$ cat src/rtl/mmp_pkg.sv
// Shared constants and small types for the mmp sample-path blocks.
package mmp_pkg;

    localparam logic HIGH       = 1'b1;
    localparam logic LOW        = 1'b0;
    localparam int   DATA_W_DEF = 16;

    // Encoded as {write_done, read_done} so it can be built straight from the two enables.
    typedef enum logic [1:0] {
        OP_IDLE = 2'b00,
        OP_RD   = 2'b01,
        OP_WR   = 2'b10,
        OP_RW   = 2'b11
    } fifo_op_e;

    function automatic int level_width(input int depth);
        return $clog2(depth) + 1;
    endfunction

endpackage

$ cat src/rtl/mmp_sample_fifo_if.sv
// Producer/consumer bus of the sample FIFO; the slave modport is the FIFO side.
interface mmp_sample_fifo_if
    import mmp_pkg::*;
#(
    parameter int DATA_W = DATA_W_DEF,
    parameter int CH     = 2,
    parameter int DEPTH  = 8
) ();

    // Strobe protocol, no back-pressure: each one-cycle i_WR_STB / i_RD_STB is an
    // unconditional request. Writes while full are dropped (o_OVF), reads while empty
    // return no frame (o_UNF); o_RD_VALID pulses one cycle after an accepted read.
    logic                            i_WR_STB;
    logic [CH*DATA_W-1:0]            i_WR_DATA;
    logic                            i_RD_STB;
    logic                            i_CLR_FLAGS;
    logic [CH*DATA_W-1:0]            o_RD_DATA;
    logic                            o_RD_VALID;
    logic                            o_FULL;
    logic                            o_EMPTY;
    logic [level_width(DEPTH)-1:0]   o_LEVEL;
    logic                            o_OVF;
    logic                            o_UNF;

    modport master (
        output i_WR_STB, i_WR_DATA, i_RD_STB, i_CLR_FLAGS,
        input  o_RD_DATA, o_RD_VALID, o_FULL, o_EMPTY, o_LEVEL, o_OVF, o_UNF
    );

    modport slave (
        input  i_WR_STB, i_WR_DATA, i_RD_STB, i_CLR_FLAGS,
        output o_RD_DATA, o_RD_VALID, o_FULL, o_EMPTY, o_LEVEL, o_OVF, o_UNF
    );

endinterface

$ cat src/rtl/mmp_sample_ram.sv
// Frame storage: register array with one write port and one registered read port.
module mmp_sample_ram #(
    parameter int W     = 32,
    parameter int DEPTH = 8
) (
    input  logic                     i_CLK,
    input  logic                     i_RST_n,
    input  logic                     i_WE,
    input  logic [$clog2(DEPTH)-1:0] i_WADDR,
    input  logic [W-1:0]             i_WDATA,
    input  logic                     i_RE,
    input  logic [$clog2(DEPTH)-1:0] i_RADDR,
    input  logic                     i_RCLR,
    output logic [W-1:0]             o_RDATA
);

    logic [W-1:0] r_mem [DEPTH];
    logic [W-1:0] r_rdata;

    // Contents are never reset; only the read register has a defined reset value.
    always_ff @(posedge i_CLK) begin
        if (i_WE) begin
            r_mem[i_WADDR] <= i_WDATA;
        end
    end

    always_ff @(posedge i_CLK or negedge i_RST_n) begin
        if (!i_RST_n) begin
            r_rdata <= '0;
        end else if (i_RE) begin
            r_rdata <= r_mem[i_RADDR];
        end else if (i_RCLR) begin
            r_rdata <= '0;
        end
    end

    assign o_RDATA = r_rdata;

endmodule

$ cat src/rtl/mmp_sample_fifo.sv
// Multi-channel signed sample FIFO with sticky overflow/underflow flags.
// Build option MMP_FIFO_HOLD_LAST_EN: on underflow hold the last frame instead of silence.
module mmp_sample_fifo
    import mmp_pkg::*;
#(
    parameter int DATA_W = DATA_W_DEF,
    parameter int CH     = 2,
    parameter int DEPTH  = 8
) (
    input logic              i_CLK,
    input logic              i_RST_n,
    mmp_sample_fifo_if.slave io_fifo
);

    localparam int FW = CH * DATA_W;
    localparam int AW = $clog2(DEPTH);
    localparam int LW = level_width(DEPTH);

    logic          r_armed;
    logic [AW-1:0] r_wr_ptr;
    logic [AW-1:0] r_rd_ptr;
    logic [LW-1:0] r_level;
    logic          r_rd_valid;
    logic          r_ovf;
    logic          r_unf;

    logic          w_full;
    logic          w_empty;
    logic          w_wr_req;
    logic          w_rd_req;
    logic          w_rd_do;
    logic          w_wr_do;
    logic          w_ovf_set;
    logic          w_unf_set;
    logic          w_rd_clr;
    fifo_op_e      w_op;
    logic [FW-1:0] w_rd_data;

    assign w_full  = (r_level == LW'(DEPTH));
    assign w_empty = (r_level == '0);

    // Strobes are ignored on the first edge after reset release.
    assign w_wr_req = r_armed & io_fifo.i_WR_STB;
    assign w_rd_req = r_armed & io_fifo.i_RD_STB;

    // A read while full frees the slot the write lands in; a read while empty never
    // sees the frame written in the same cycle.
    assign w_rd_do   = w_rd_req & ~w_empty;
    assign w_wr_do   = w_wr_req & (~w_full | w_rd_do);
    assign w_ovf_set = w_wr_req & w_full & ~w_rd_do;
    assign w_unf_set = w_rd_req & w_empty;
    assign w_op      = fifo_op_e'({w_wr_do, w_rd_do});

`ifdef MMP_FIFO_HOLD_LAST_EN
    assign w_rd_clr = LOW;
`else
    assign w_rd_clr = w_unf_set;
`endif

    always_ff @(posedge i_CLK or negedge i_RST_n) begin
        if (!i_RST_n) begin
            r_armed    <= LOW;
            r_wr_ptr   <= '0;
            r_rd_ptr   <= '0;
            r_level    <= '0;
            r_rd_valid <= LOW;
            r_ovf      <= LOW;
            r_unf      <= LOW;
        end else begin
            r_armed    <= HIGH;
            r_rd_valid <= w_rd_do;
            if (w_wr_do) begin
                r_wr_ptr <= r_wr_ptr + AW'(1);
            end
            if (w_rd_do) begin
                r_rd_ptr <= r_rd_ptr + AW'(1);
            end
            case (w_op)
                OP_WR:   r_level <= r_level + LW'(1);
                OP_RD:   r_level <= r_level - LW'(1);
                default: r_level <= r_level;
            endcase
            // Setting wins over a same-cycle clear.
            if (w_ovf_set) begin
                r_ovf <= HIGH;
            end else if (io_fifo.i_CLR_FLAGS) begin
                r_ovf <= LOW;
            end
            if (w_unf_set) begin
                r_unf <= HIGH;
            end else if (io_fifo.i_CLR_FLAGS) begin
                r_unf <= LOW;
            end
        end
    end

    mmp_sample_ram #(
        .W     (FW),
        .DEPTH (DEPTH)
    ) u_ram (
        .i_CLK   (i_CLK),
        .i_RST_n (i_RST_n),
        .i_WE    (w_wr_do),
        .i_WADDR (r_wr_ptr),
        .i_WDATA (io_fifo.i_WR_DATA),
        .i_RE    (w_rd_do),
        .i_RADDR (r_rd_ptr),
        .i_RCLR  (w_rd_clr),
        .o_RDATA (w_rd_data)
    );

    assign io_fifo.o_RD_DATA  = w_rd_data;
    assign io_fifo.o_RD_VALID = r_rd_valid;
    assign io_fifo.o_FULL     = w_full;
    assign io_fifo.o_EMPTY    = w_empty;
    assign io_fifo.o_LEVEL    = r_level;
    assign io_fifo.o_OVF      = r_ovf;
    assign io_fifo.o_UNF      = r_unf;

endmodule

$ cat src/flat_wrapper.sv
// flat-port wrapper written by rule: the top's interface ports become plain ports
module mmp_sample_fifo_flat import mmp_pkg::*;
#(
    parameter int DATA_W = DATA_W_DEF,
    parameter int CH     = 2,
    parameter int DEPTH  = 8
)
  (i_CLK, i_RST_n, io_fifo_i_WR_STB, io_fifo_i_WR_DATA, io_fifo_i_RD_STB, io_fifo_i_CLR_FLAGS, io_fifo_o_RD_DATA, io_fifo_o_RD_VALID, io_fifo_o_FULL, io_fifo_o_EMPTY, io_fifo_o_LEVEL, io_fifo_o_OVF, io_fifo_o_UNF);
  mmp_sample_fifo_if #(.DATA_W(DATA_W), .CH(CH), .DEPTH(DEPTH)) io_fifo_i ();
  input logic i_CLK;
  input logic i_RST_n;
  input wire logic [$bits(io_fifo_i.i_WR_STB)-1:0] io_fifo_i_WR_STB;
  input wire logic [$bits(io_fifo_i.i_WR_DATA)-1:0] io_fifo_i_WR_DATA;
  input wire logic [$bits(io_fifo_i.i_RD_STB)-1:0] io_fifo_i_RD_STB;
  input wire logic [$bits(io_fifo_i.i_CLR_FLAGS)-1:0] io_fifo_i_CLR_FLAGS;
  output wire logic [$bits(io_fifo_i.o_RD_DATA)-1:0] io_fifo_o_RD_DATA;
  output wire logic [$bits(io_fifo_i.o_RD_VALID)-1:0] io_fifo_o_RD_VALID;
  output wire logic [$bits(io_fifo_i.o_FULL)-1:0] io_fifo_o_FULL;
  output wire logic [$bits(io_fifo_i.o_EMPTY)-1:0] io_fifo_o_EMPTY;
  output wire logic [$bits(io_fifo_i.o_LEVEL)-1:0] io_fifo_o_LEVEL;
  output wire logic [$bits(io_fifo_i.o_OVF)-1:0] io_fifo_o_OVF;
  output wire logic [$bits(io_fifo_i.o_UNF)-1:0] io_fifo_o_UNF;
  assign io_fifo_i.i_WR_STB = io_fifo_i_WR_STB;
  assign io_fifo_i.i_WR_DATA = io_fifo_i_WR_DATA;
  assign io_fifo_i.i_RD_STB = io_fifo_i_RD_STB;
  assign io_fifo_i.i_CLR_FLAGS = io_fifo_i_CLR_FLAGS;
  assign io_fifo_o_RD_DATA = io_fifo_i.o_RD_DATA;
  assign io_fifo_o_RD_VALID = io_fifo_i.o_RD_VALID;
  assign io_fifo_o_FULL = io_fifo_i.o_FULL;
  assign io_fifo_o_EMPTY = io_fifo_i.o_EMPTY;
  assign io_fifo_o_LEVEL = io_fifo_i.o_LEVEL;
  assign io_fifo_o_OVF = io_fifo_i.o_OVF;
  assign io_fifo_o_UNF = io_fifo_i.o_UNF;
  mmp_sample_fifo #(.DATA_W(DATA_W), .CH(CH), .DEPTH(DEPTH)) u_core (.i_CLK(i_CLK), .i_RST_n(i_RST_n), .io_fifo(io_fifo_i));
endmodule
$ cat config.mk
export PLATFORM = asap7
export DESIGN_NAME = mmp_sample_fifo_flat
export DESIGN_NICKNAME = d
export VERILOG_FILES = /design/src/rtl/mmp_pkg.sv /design/src/rtl/mmp_sample_fifo_if.sv /design/src/rtl/mmp_sample_ram.sv /design/src/rtl/mmp_sample_fifo.sv /design/src/flat_wrapper.sv
export SDC_FILE = /design/constraint.sdc
export NUM_CORES = 1
export LEC_CHECK = 0
export BUFFER_PORTS_ARGS = -buffer_cell BUFx2_ASAP7_75t_R
export CORE_ASPECT_RATIO = 1.1
export CORE_MARGIN = 1
export CORE_UTILIZATION = 40
export CORNER = TC
export DETAILED_ROUTE_END_ITERATION = 16
export PLACE_DENSITY = 0.64
export SYNTH_ARGS = -nofsm -noshare
export SYNTH_HDL_FRONTEND = slang
export SYNTH_SLANG_ARGS = --single-unit
$ cat constraint.sdc
# times in ps, capacitances in fF
create_clock -name i_CLK -period 1110 [get_ports i_CLK]
set_clock_uncertainty 15 [all_clocks]
set_input_delay 55.5 -clock i_CLK [delete_from_list [all_inputs] [get_ports i_CLK]]
set_output_delay 55.5 -clock i_CLK [all_outputs]
set_load 2 [all_outputs]
# Word-level counts from Yosys, hierarchy flattened
# Memories as Yosys holds them, arrays and structs flattened.
# Index checks and enable logic that the tools add are counted.
[word_totals] mem_count=1 register_bits=46 output_inout_bits=41 ramBits=256
[classes] n_addsub=4 reduce_logical=5 bitwise=11 muxes=8 eq_ne=3
[memory_table] name="u_core.u_ram.r_mem" words=8 width=32 rd=1 rd_clocked_by_memory_dff=0 wr=1 line_no="mmp_sample_ram.sv:17" rtl="logic [W-1:0] r_mem [DEPTH];"
[ops] operator="32-bit 2-to-1 mux" count=2
[ops] operator="4-bit one-hot mux with 2 select lines" count=1
[ops] operator="2-bit nonzero test" count=4
[ops] operator="1-bit bitwise AND" count=7
[ops] operator="3-bit by 1-bit adder with 3-bit output, second input constant" count=2
[ops] operator="1-bit 2-to-1 mux" count=5
[ops] operator="4-bit by 1-bit adder with 4-bit output, second input constant" count=1
[ops] operator="4-bit equality test, second input constant" count=1
[ops] operator="4-bit logical NOT" count=1
[ops] operator="4-bit by 1-bit subtractor with 4-bit output, second input constant" count=1
[ops] operator="1-bit inverter" count=3
[ops] operator="2-bit by 1-bit equality test with 1-bit output, second input constant" count=1
[ops] operator="2-bit equality test, second input constant" count=1
[ops] operator="1-bit OR" count=1

# Longest topological paths before layout
# Gate-level depths: netlist of the first run.
[logic_depth] word_depth=7 mapped_depth=10 depth_no_buf=10

# Cells and area by module
# A second synthesis of the first run with hierarchy kept.
[hier_totals] cells_unflattened=1451 hier_area_um2=194.191
[by_module_without_submodules] module="mmp_sample_ram" area_each_um2=183.329 seq_area_each_um2=86.780 cells_each=1379 instances=1
[by_module_without_submodules] module="mmp_sample_fifo" area_each_um2=10.862 seq_area_each_um2=5.307 cells_each=72 instances=1

# Worst setup path after synthesis of the first run
# Ideal clock, no wire load.
[synth_path] kind="register to register" from="register u_core.r_level[0], in the netlist u_core.io_fifo.o_LEVEL[0]" to="register u_core.r_level[2], in the netlist u_core.io_fifo.o_LEVEL[2]" path_stages_with_launch=10 arrival_ps=357.4 setup_time_ps=18.9 required_ps=1076.1 setup_slack_ps=718.7 path_cell_list="DFFASRHQNx1 -> AND3x1 -> NAND2x1 -> INVx2 -> OR4x1 -> INVx1 -> FAx1 -> OR5x1 -> OA211x2 -> XNOR2x2"
[synth_via] elab_chain_len=7 word_cells_on_any_way=13 cone_classes="add/sub (2); eq/ne (3); mux (1); bitwise (5); reduce/logical (2)"
[synth_rtl] element="start: declaration" line_no="mmp_sample_fifo.sv:22" rtl="logic [LW-1:0] r_level;"
[synth_rtl] element="start signal: assignment" line_no="mmp_sample_fifo.sv:79" rtl="OP_WR: r_level <= r_level + LW'(1);"
[synth_rtl] element="start signal: assignment" line_no="mmp_sample_fifo.sv:80" rtl="OP_RD: r_level <= r_level - LW'(1);"
[synth_rtl] element="start signal: assignment" line_no="mmp_sample_fifo.sv:81" rtl="default: r_level <= r_level;"
[synth_rtl] element="4-bit logical NOT (*)" line_no="mmp_sample_fifo.sv:40" rtl="assign w_empty = (r_level == '0);"
[synth_rtl] element="net io_fifo_o_EMPTY" line_no="flat_wrapper.sv:19" rtl="output wire logic [$bits(io_fifo_i.o_EMPTY)-1:0] io_fifo_o_EMPTY;"
[synth_rtl] element="1-bit inverter (*)" line_no="mmp_sample_fifo.sv:48" rtl="assign w_rd_do = w_rd_req & ~w_empty;"
[synth_rtl] element="1-bit bitwise AND (*)" line_no="mmp_sample_fifo.sv:48"
[synth_rtl] element="1-bit OR" line_no="mmp_sample_fifo.sv:49" rtl="assign w_wr_do = w_wr_req & (~w_full | w_rd_do);"
[synth_rtl] element="1-bit bitwise AND" line_no="mmp_sample_fifo.sv:49"
[synth_rtl] element="2-bit by 1-bit equality test with 1-bit output or 2-bit equality test (tied branches)" line_no="mmp_sample_fifo.sv:78" rtl="case (w_op)"
[synth_rtl] element="4-bit one-hot mux with 2 select lines or 2-bit nonzero test (tied branches)"
# Mark *: on every way through the listed nets, which the timed path passes. The rest lies on a longest branch.
# A chain may end at the register's enable or synchronous reset.

# Worst setup path in the final report of the first run
[layout_path] from="register u_core.r_armed" to="memory u_core.u_ram.r_mem[5][18]"
[layout_via] elab_chain_len=6 word_cells_on_any_way=7 cone_classes="mux (2); bitwise (5)"
[layout_rtl] element="start: declaration" line_no="mmp_sample_fifo.sv:19" rtl="logic r_armed;"
[layout_rtl] element="start signal: assignment" line_no="mmp_sample_fifo.sv:62" rtl="r_armed <= LOW;"
[layout_rtl] element="start signal: assignment" line_no="mmp_sample_fifo.sv:70" rtl="r_armed <= HIGH;"
[layout_rtl] element="1-bit bitwise AND" line_no="mmp_sample_fifo.sv:44" rtl="assign w_rd_req = r_armed & io_fifo.i_RD_STB;"
[layout_rtl] element="1-bit bitwise AND" line_no="mmp_sample_fifo.sv:48"
[layout_rtl] element="1-bit OR" line_no="mmp_sample_fifo.sv:49"
[layout_rtl] element="1-bit bitwise AND (*)" line_no="mmp_sample_fifo.sv:49"
[layout_rtl] element="1-bit 2-to-1 mux (*)" line_no="mmp_sample_ram.sv:22" rtl="if (i_WE) begin"
[layout_rtl] element="1-bit 2-to-1 mux (implied by the code) (*)" line_no="mmp_sample_ram.sv:23" rtl="r_mem[i_WADDR] <= i_WDATA;"
[layout_rtl] element="end: declaration" line_no="mmp_sample_ram.sv:17"
# Every way passes the cells marked *; elsewhere a longest branch is shown, timed or not.

==> results.txt, run 1 <==
----------------------------------------------------
[Worst setup path]
  Setup crit start kind ... register
  Startpoint of the lowest-slack register-to-register path ... u_core.r_armed$_DFF_PN0_
  Worst endpoint required time ... 1168 ps
  Slack of the worst reg-to-reg path ... about 600 ps
  Critical-path maximum fanout ... 54
  Arrival time worst endpoint ... between 500 and 600 ps
  Critical path type ... register to register
  R2R cell count ... 5
  Critical Path End Type ... register
  Destination of the worst register-to-register timing path ... u_core.u_ram.r_mem[5][18]$_DFFE_PP_

[Hold path]
  Cell depth of the worst min-delay path ... 4
  Worst hold start ... io_fifo_i_RD_STB
  Worst Hold Endpoint ... u_core.io_fifo.o_LEVEL[3]$_DFFE_PN0P_
  Hold crit path type ... input port to register

[Clock tree]
  Number of buffers created by CTS ... 17
  Total number of H-tree levels ... 1
  Worst-case clock buffer depth ... 3
  Clock latency on the worst-skew pair ... a little under 90 ps
  Clk root buf ... BUFx8
  Resized cells post-CTS ... 0
  Clock edge transition at the registers on the reported setup and hold paths ... about 18 ps
  CTS tree ... done
  Number of clock sinks ... 302

[STA]
  Pins Over Slew Limit ... 0
  Tcrit/Tclk final ... 46.3%
  Slew at the pin closest to its max-slew limit ... 252 ps
  Number of setup violations in the final report ... 0
  Total negative setup slack ... 0 ps
  Top achievable clock speed ... around 1900 MHz
  Number of hold-slack violations in the final timing report ... 0
  Minimum clock period after layout ... just over 500 ps
  Worst slew margin ... between 20% and 30%
  Setup repair after global routing missed its margin ... no

[Detailed routing]
  Initial drt markers ... 383
  Remaining DRCs ... 0
  Avg Vias per Cell ... approximately 8
  Post-route M2 wirelength ... between 2000 and 2500 um
  M3 layer wire length in the routed design ... around 2700 um
  Detailed-route wire length ... between 5000 and 6000 um
  M4 wirelength from detailed routing ... around 470 um
  Number of antenna-violating nets in the routed design ... 0
  Total vias in the final route ... about 16k
  First-pass DRT Iterations ... 4
  Post-DR wirelength/cell ... between 2 and 3 um

[Synth]
  Synthesis warning total ... 1
  Cell taking the most area after synthesis ... DFFHQNx1
  Gate Count Post-Synth ... ~1.7k
  Compound-gate portion of the synthesized area ... ~25%
  Cell types occupying the most area after synthesis ... DFFHQNx1 35%, DFFASRHQNx1 8.2%, AO21x1 7.9%
  Parity-gate share of the synthesized area counting xor and xnor cells ... less than 1%
  Area share of the largest cell type after synthesis ... between 30% and 40%
  Number of library cell types mapped by synthesis ... 35
  Combinational family with the most area after synthesis ... compound AO/OA/AOI/OAI gates
  Average footprint of a synthesized cell ... between 0.1 and 0.15 um2
  Arithmetic-cell share of the synthesized area counting full adders, half adders and majority gates ... less than 1%
  Sequential cell area fraction in the yosys report ... a little over two fifths
  Synthesis-stage register bit count ... 302
  Cell area after synthesis ... between 200 and 250 um2
  Area fraction in and, or, nand and nor cells after synthesis ... 19.6%

[Place]
  Number of I/O port buffers ... 77
  Cell count after placement ... between 1.5k and 2k
  Post-DP HPWL ... roughly 2900 um
  Weighted congestion reported at the end of routability-driven placement ... 0.561

[Global route]
  Global-route wire length before repair ... between 7000 and 8000 um
  Gr ovfl total ... 0
  GRT Resource Usage Total ... under 10%
  Vias in the first global route ... 14.3k
  Pin count of the biggest net entering global routing ... roughly 170

[Power and ir drop]
  Leakage power total ... between 0.15 and 0.2 uW
  Power density relative to cell area ... 7360 nW/um2
  Worst IR Drop VDD ... between 2 and 3 mV

[Cells and area]
  Total of fill cells in the finished design ... roughly 2.6k
  Non-filler instance count after layout ... 1,912
  Utilization after layout ... between 40% and 50%
  Area growth syn-to-layout ... 5.79%
  Antenna diodes ... 0
  Fraction of final layout cells sized beyond drive strength 1 ... 28.4%
  Final layout net count ... 1,762

[Floorplanning]
  Height of the die ... approximately 26 um
  Die boundary width ... ~24 um
  # rows ... just under 90
  I/O pin count ... 78
  Die ar. ... between 600 and 700 um2
  Floorplan core area ... 527 um2
  Initial core utilization ... around 40%

[Status]
  Outcome ... complete, no violations

[Run]
  Number of max-capacitance violations reported ... 0

----------------------------------------------------
-- sequential cells by signal (all words and copies together) (netlist names) --
| signal | cells |
|---|---|
| u_core.u_ram.r_mem | 256 |
| u_core.io_fifo.o_UNF | 1 |
| u_core.r_rd_ptr | 3 |
| u_core.r_wr_ptr | 3 |
| u_core.io_fifo.o_LEVEL | 4 |
| u_core.u_ram.o_RDATA | 32 |
| u_core.r_armed | 1 |
| u_core.io_fifo.o_OVF | 1 |
| u_core.io_fifo.o_RD_VALID | 1 |
-- repair_timing --
item | CTS | global route
endpoints found under the setup margin | 0 | 0
hold buffers | 35 | 0
hold endpoints to repair | 108 | 0
setup buffers | 0 | 0
-- through the flow --
stage	power, uW	area (um2)	setup slack [ps]	hold slack (ps)
4_1_cts	1660	225	611	2.25
3_5_place_dp	1420	216	613	35.5
5_1_grt	1710	225	584	3.28
3_3_place_gp	1420	216	617	35.1
2_1_floorplan	1330	215	719	19.3
6_report	1660	225	596	5.08
-- Yosys cell counts (all sizes together) --
cell type,number
AOI221,7
AND4,99
OA21,151
FA,1
AND2,107
NOR2,5
OR4,165
BUF,161
XNOR2,7
OR3,8
OAI22,2
AOI22,31
OAI21,11
AO32,32
DFFASRHQN,46
OA211,28
INV,292
AO22,1
DFFHQN,256
AO21,193
NAND2,4
TIEHI,1
OR5,5
OR2,26
AOI211,25
AOI21,8
AND3,4
AO211,1
NAND3,2
AND5,3
-- final cells by class --
class                           instances  area (um2)  share of cell area (%)
Sequential cell                       302        92.1                    40.9
Inverter                              292        12.9                    5.71
Tap cell                              178        5.19                    2.30
Tie cell                               47        2.06                   0.913
Clock buffer                           28        6.77                    3.00
Clock inverter                          1       0.146                  0.0647
Timing Repair Buffer                  138        10.6                    4.71
Multi-Input combinational cell        926        95.5                    42.4
-- per-layer routing --
metal	global-route usage, %	vias up	share of wire, %
M3	21.8	944	52
M4	1.57	97	8.9
M1	-	5857	-
M6	0	0	0
M5	1.27	0	1.6
M2	23.1	8748	38
M7	0	-	0
-- layout by cell type, fill, tap and decap left out, types with 25 or more instances in the layout --
cell type,instances
OA211x2,28
OA21x2,151
BUFx2,114
AOI211x1,25
AO21x1,193
INVx1,289
AND2x2,107
AND4x1,99
TIEHIx1,47
DFFHQNx1,256
AO32x1,32
OR2x2,26
AOI22x1,31
DFFASRHQNx1,46
OR4x1,165
-- critical path: stages (launching register included) --
cell	delay, ps
DFFASRHQNx1	87
INVx1	37
AND2x2	105
AND5x1	138
BUFx3	59
OA21x2	29
-- cell families after synthesis --
logic type,after synthesis
buffers and inverters,453
DFF,302
adders and majority gates,1
other,1
AOI/OAI and AO/OA,490
and+or+nand+nor,428
xor gates and xnor gates,7
-- worst max-delay path by stage --
stage / cells after the start / endpoint / from / slack, ps
global route: 5 / u_core.u_ram.r_mem[5][19]$_DFFE_PP_ / u_core.r_armed$_DFF_PN0_ / 584
floorplan: 9 / u_core.io_fifo.o_LEVEL[2]$_DFFE_PN0P_ / u_core.io_fifo.o_LEVEL[0]$_DFFE_PN0P_ / 719
CTS: 5 / u_core.u_ram.r_mem[5][18]$_DFFE_PP_ / u_core.r_armed$_DFF_PN0_ / 611
finish: 5 / u_core.u_ram.r_mem[5][18]$_DFFE_PP_ / u_core.r_armed$_DFF_PN0_ / 596
detailed placement: 5 / u_core.u_ram.r_mem[5][19]$_DFFE_PP_ / u_core.r_armed$_DFF_PN0_ / 613
global placement: 5 / u_core.u_ram.r_mem[5][21]$_DFFE_PP_ / u_core.r_armed$_DFF_PN0_ / 617
-- report_power, final --
| part | leakage (uW) | total (uW) | internal (uW) | switching (uW) |
|---|---|---|---|---|
| logic | 0.0983 | 710 | 360 | 350 |
| registers | 0.0665 | 708 | 614 | 94.6 |
| clock network | 0.0105 | 239 | 126 | 113 |
(Power assumes the default switching activity.)
==> inputs of run 2 (changes only) <==
- ABC_AREA: not set -> 1
- PLACE_DENSITY: 0.64 -> 0.66
- clock period: 1110 -> 460 ps (I/O delays scaled with it)
==> run 2 against run 1 <==
Worst setup slack got worse by 520 ps. Clock power rose to 2.5 times the previous value. Non-clock buffer count up 93. Combinational power rose to 2.9 times the previous value. Flip-flop and latch count unchanged.
==> results.txt, run 2 <==
----------------------------------------------------
[Status]
  Outcome ... complete, no violations

[Detailed routing]
  Number of antenna-violating nets in the routed design ... 0 (unchanged)
  Total vias in the final route ... 16.2k (+3.6%)
  Post-DR wirelength/cell ... 2.51 um (-9.4%)
  Avg Vias per Cell ... 7.62 (-6.9%)
  Remaining DRCs ... 0 (unchanged)
  Detailed-route wire length ... 5340 um (+0.81%)
  Initial drt markers ... 257 (-33%)
  First-pass DRT Iterations ... 4 (unchanged)

[Worst setup path]
  Arrival time worst endpoint ... 444 ps (-128 ps)
  Count of buffering cells on the critical path with inverters included ... 2 (unchanged)
  Setup crit start kind ... register
  CP max stage delay ... 90 ps (-48 ps)
  Critical Path End Type ... register
  Worst endpoint required time ... 517 ps (-651 ps)
  Cell family contributing the most delay on the critical path ... simple AND/OR/NAND/NOR gates
  Critical path type ... register to register
  Critical-path maximum fanout ... 38 (-30%)
  Sequence of cells on the critical path ... NAND2x1, NOR2x1, NOR2x1, BUFx6f, INVx1, NAND2x1, AND2x2, XOR2x2
  Slowest CP cell ... DFFASRHQNx1

[Global route]
  GRT Resource Usage Total ... 9.56% (-0.36 points)
  Global-route wire length before repair ... 8150 um (+2.5%)
  Gr ovfl total ... 0 (unchanged)
  Vias in the first global route ... 14.7k (+2.7%)
  Pin count of the biggest net entering global routing ... 86 (-48%)

[Synth]
  Cell types occupying the most area after synthesis ... DFFHQNx1 33%, OAI21x1 20%, AO21x1 8.1%
  Post-synthesis async set-or-reset flop share ... 15.2% (unchanged)
  Most numerous cell in the Yosys netlist ... OAI21x1
  Synthesis warning total ... 1 (unchanged)
  Most instantiated flip-flop cell in the synthesis netlist ... DFFHQNx1
  Sequential cell area fraction in the yosys report ... 40.9% (-2.3 points)
  Area share of the largest cell type after synthesis ... 33.2% (-1.9 points)
  Cell area after synthesis ... 225 um2 (+5.6%)
  Average footprint of a synthesized cell ... 0.126 um2 (-0.51%)
  Number of library cell types mapped by synthesis ... 28 (-20%)
  Cell taking the most area after synthesis ... DFFHQNx1
  Synthesis-stage register bit count ... 302 (unchanged)
  Most instantiated cells after synthesis ... 388 x OAI21x1, 256 x DFFHQNx1, 247 x INVx1
  Gate Count Post-Synth ... 1,786 (+6.2%)

[Cells and area]
  Antenna diodes ... 0 (unchanged)
  Number of flip-flops in the largest register ... 256 (unchanged)
  Utilization after layout ... 44.2% (+1.5 points)
  Area growth syn-to-layout ... 9.00%
  Fraction of final layout cells sized beyond drive strength 1 ... 18.0% (-10 points)
  Most common cell after layout, fill and taps aside ... OAI21x1
  Most used cells in the layout excluding fill and tap cells ... 388 x OAI21x1, 256 x DFFHQNx1, 245 x INVx1
  Most flop-heavy register ... u_core.u_ram.r_mem
  Final layout net count ... 1,971 (+12%)

[Clock tree]
  Total number of H-tree levels ... 1 (unchanged)
  Total of hold buffers inserted after clock tree synthesis ... 110 (+210%)
  CTS tree ... done
  Resized cells post-CTS ... 0 (unchanged)
  Worst-case clock buffer depth ... 3 (unchanged)
  Number of clock sinks ... 302 (unchanged)
  Clock latency on the worst-skew pair ... 90 ps (about the same)
  # Post-CTS Setup Buffers ... 0 (unchanged)
  Clock edge transition at the registers on the reported setup and hold paths ... 27 ps (+9 ps)
  Number of buffers created by CTS ... 18 (+1)
  Clk root buf ... BUFx8

[Floorplanning]
  Die ar. ... 661 um2 (+5.2%)
  # rows ... 91 (+2.2%)
  I/O pin count ... 78 (unchanged)
  Die boundary width ... 24.6 um (+2.6%)
  Height of the die ... 26.9 um (+2.6%)
  Initial core utilization ... 40.6% (+0.14 points)
  Floorplan core area ... 555 um2 (+5.3%)

[STA]
  Number of setup violations in the final report ... 0 (unchanged)
  Minimum clock period after layout ... 387 ps (-127 ps)
  Worst slew margin ... 33.6% (+12 points)
  Slew at the pin closest to its max-slew limit ... 212 ps (-39.3 ps)
  Tcrit/Tclk final ... 84.1% (+38 points)
  Pins Over Slew Limit ... 0 (unchanged)
  Total negative setup slack ... 0 ps (unchanged)
  Setup repair after global routing missed its margin ... no
  Top achievable clock speed ... 2590 MHz (+33%)
  Number of hold-slack violations in the final timing report ... 0 (unchanged)

[Power and ir drop]
  Power density relative to cell area ... 17,800 nW/um2 (+140%)
  Worst IR Drop VDD ... 5.86 mV (+100%)
  Leakage power total ... 0.185 uW (+5.4%)
  Overall Power ... 4360 uW (+160%)

[Hold path]
  Hold crit path type ... input port to register

[Place]
  Post-DP HPWL ... 3050 um (+4.6%)
  Number of I/O port buffers ... 77 (unchanged)
  Weighted congestion reported at the end of routability-driven placement ... 0.536 (-4.4%)

[Run]
  Number of max-capacitance violations reported ... 0 (unchanged)

----------------------------------------------------
-- run 2: cell count changes after synthesis, moves of 69 or more --
cell     change
NAND2x1    +101
OA21x2      -84
NOR2x1      +69
OAI21x1    +377
AND4x1      -99
OR3x1      +157
OR4x1      -165
AND2x2     -104
-- run 2: kinds of logic (layout without fill, tap and decap cells) --
logic type / after synthesis / count (layout) / synth area share [%]
fa+ha+maj: 1 / 1 / 0.0907
xor+xnor: 6 / 6 / 0.428
buf+inv: 400 / 513 / 10.7
other cells: 1 / 47 / 0.0194
simple gates: 392 / 392 / 15.5
compound gates: 684 / 684 / 32.3
flops: 302 / 302 / 40.9
-- run 2: worst paths after layout --
path | cells after the start | slack, ps | start | end
min in group asynchronous | 6 | 1 | i_RST_n | u_core.u_ram.o_RDATA[6]$_DFFE_PN0P_
hold reg to reg | 3 | 45 | u_core.u_ram.r_mem[4][25]$_DFFE_PP_ | u_core.u_ram.r_mem[4][25]$_DFFE_PP_
setup / recovery | 8 | 73 | u_core.io_fifo.o_LEVEL[3]$_DFFE_PN0P_ | u_core.io_fifo.o_LEVEL[0]$_DFFE_PN0P_
max in group asynchronous | 5 | 374 | i_RST_n | u_core.u_ram.o_RDATA[0]$_DFFE_PN0P_
setup reg to reg | 8 | 73 | u_core.io_fifo.o_LEVEL[3]$_DFFE_PN0P_ | u_core.io_fifo.o_LEVEL[0]$_DFFE_PN0P_
hold / removal | 5 | 0.4 | io_fifo_i_WR_DATA[9] | u_core.u_ram.r_mem[1][9]$_DFFE_PP_
-- run 2: report_power, final --
| part | switching (uW) | internal (uW) | leakage (uW) | total, uW |
|---|---|---|---|---|
| Sequential | 227 | 1470 | 0.0665 | 1700 |
| Clock | 286 | 318 | 0.0112 | 603 |
| Combinational | 1220 | 844 | 0.107 | 2060 |
| Total | 1730 | 2630 | 0.185 | 4360 |
-- run 2: layout make-up --
class	count	area, um2
Clock buffer	27	6.90
Sequential cell	302	92.1
Tie cell	47	2.06
Inverter	250	11.1
Tap cell	182	5.31
Fill cell	2788	309
Clock inverter	5	0.714
Multi-Input combinational cell	1083	109
Timing Repair Buffer	231	18.3
-- run 2: per-stage QoR --
stage               instance area, um2  setup slack (ps)  instances  hold WS [ps]
global placement                   229              77.3       1984          38.7
floorplan                          227               127       1832         -13.2
CTS                                245              68.1       2126        0.0559
detailed placement                 229              72.6       1984          39.7
finish                             245              73.3       2127         0.402
global route                       245              52.6       2127          1.11
-- run 2: layer usage --
| layer | vias to the layer above | global-route usage (%) | wire length, um |
|---|---|---|---|
| M1 | 6103 | - | - |
| M4 | 92 | 1.52 | 501 |
| M6 | 0 | 0 | 1 |
| M5 | 2 | 1.31 | 85 |
| M3 | 894 | 20.8 | 2740 |
| M7 | - | 0 | 0 |
| M2 | 9122 | 22.4 | 2010 |
-- run 2: worst reg2reg max path: stages, from the launching register on --
cell	delay, ps
DFFASRHQNx1	90
NAND2x1	31
NOR2x1	18
NOR2x1	22
BUFx6f	47
INVx1	51
NAND2x1	41
AND2x2	33
XOR2x2	23
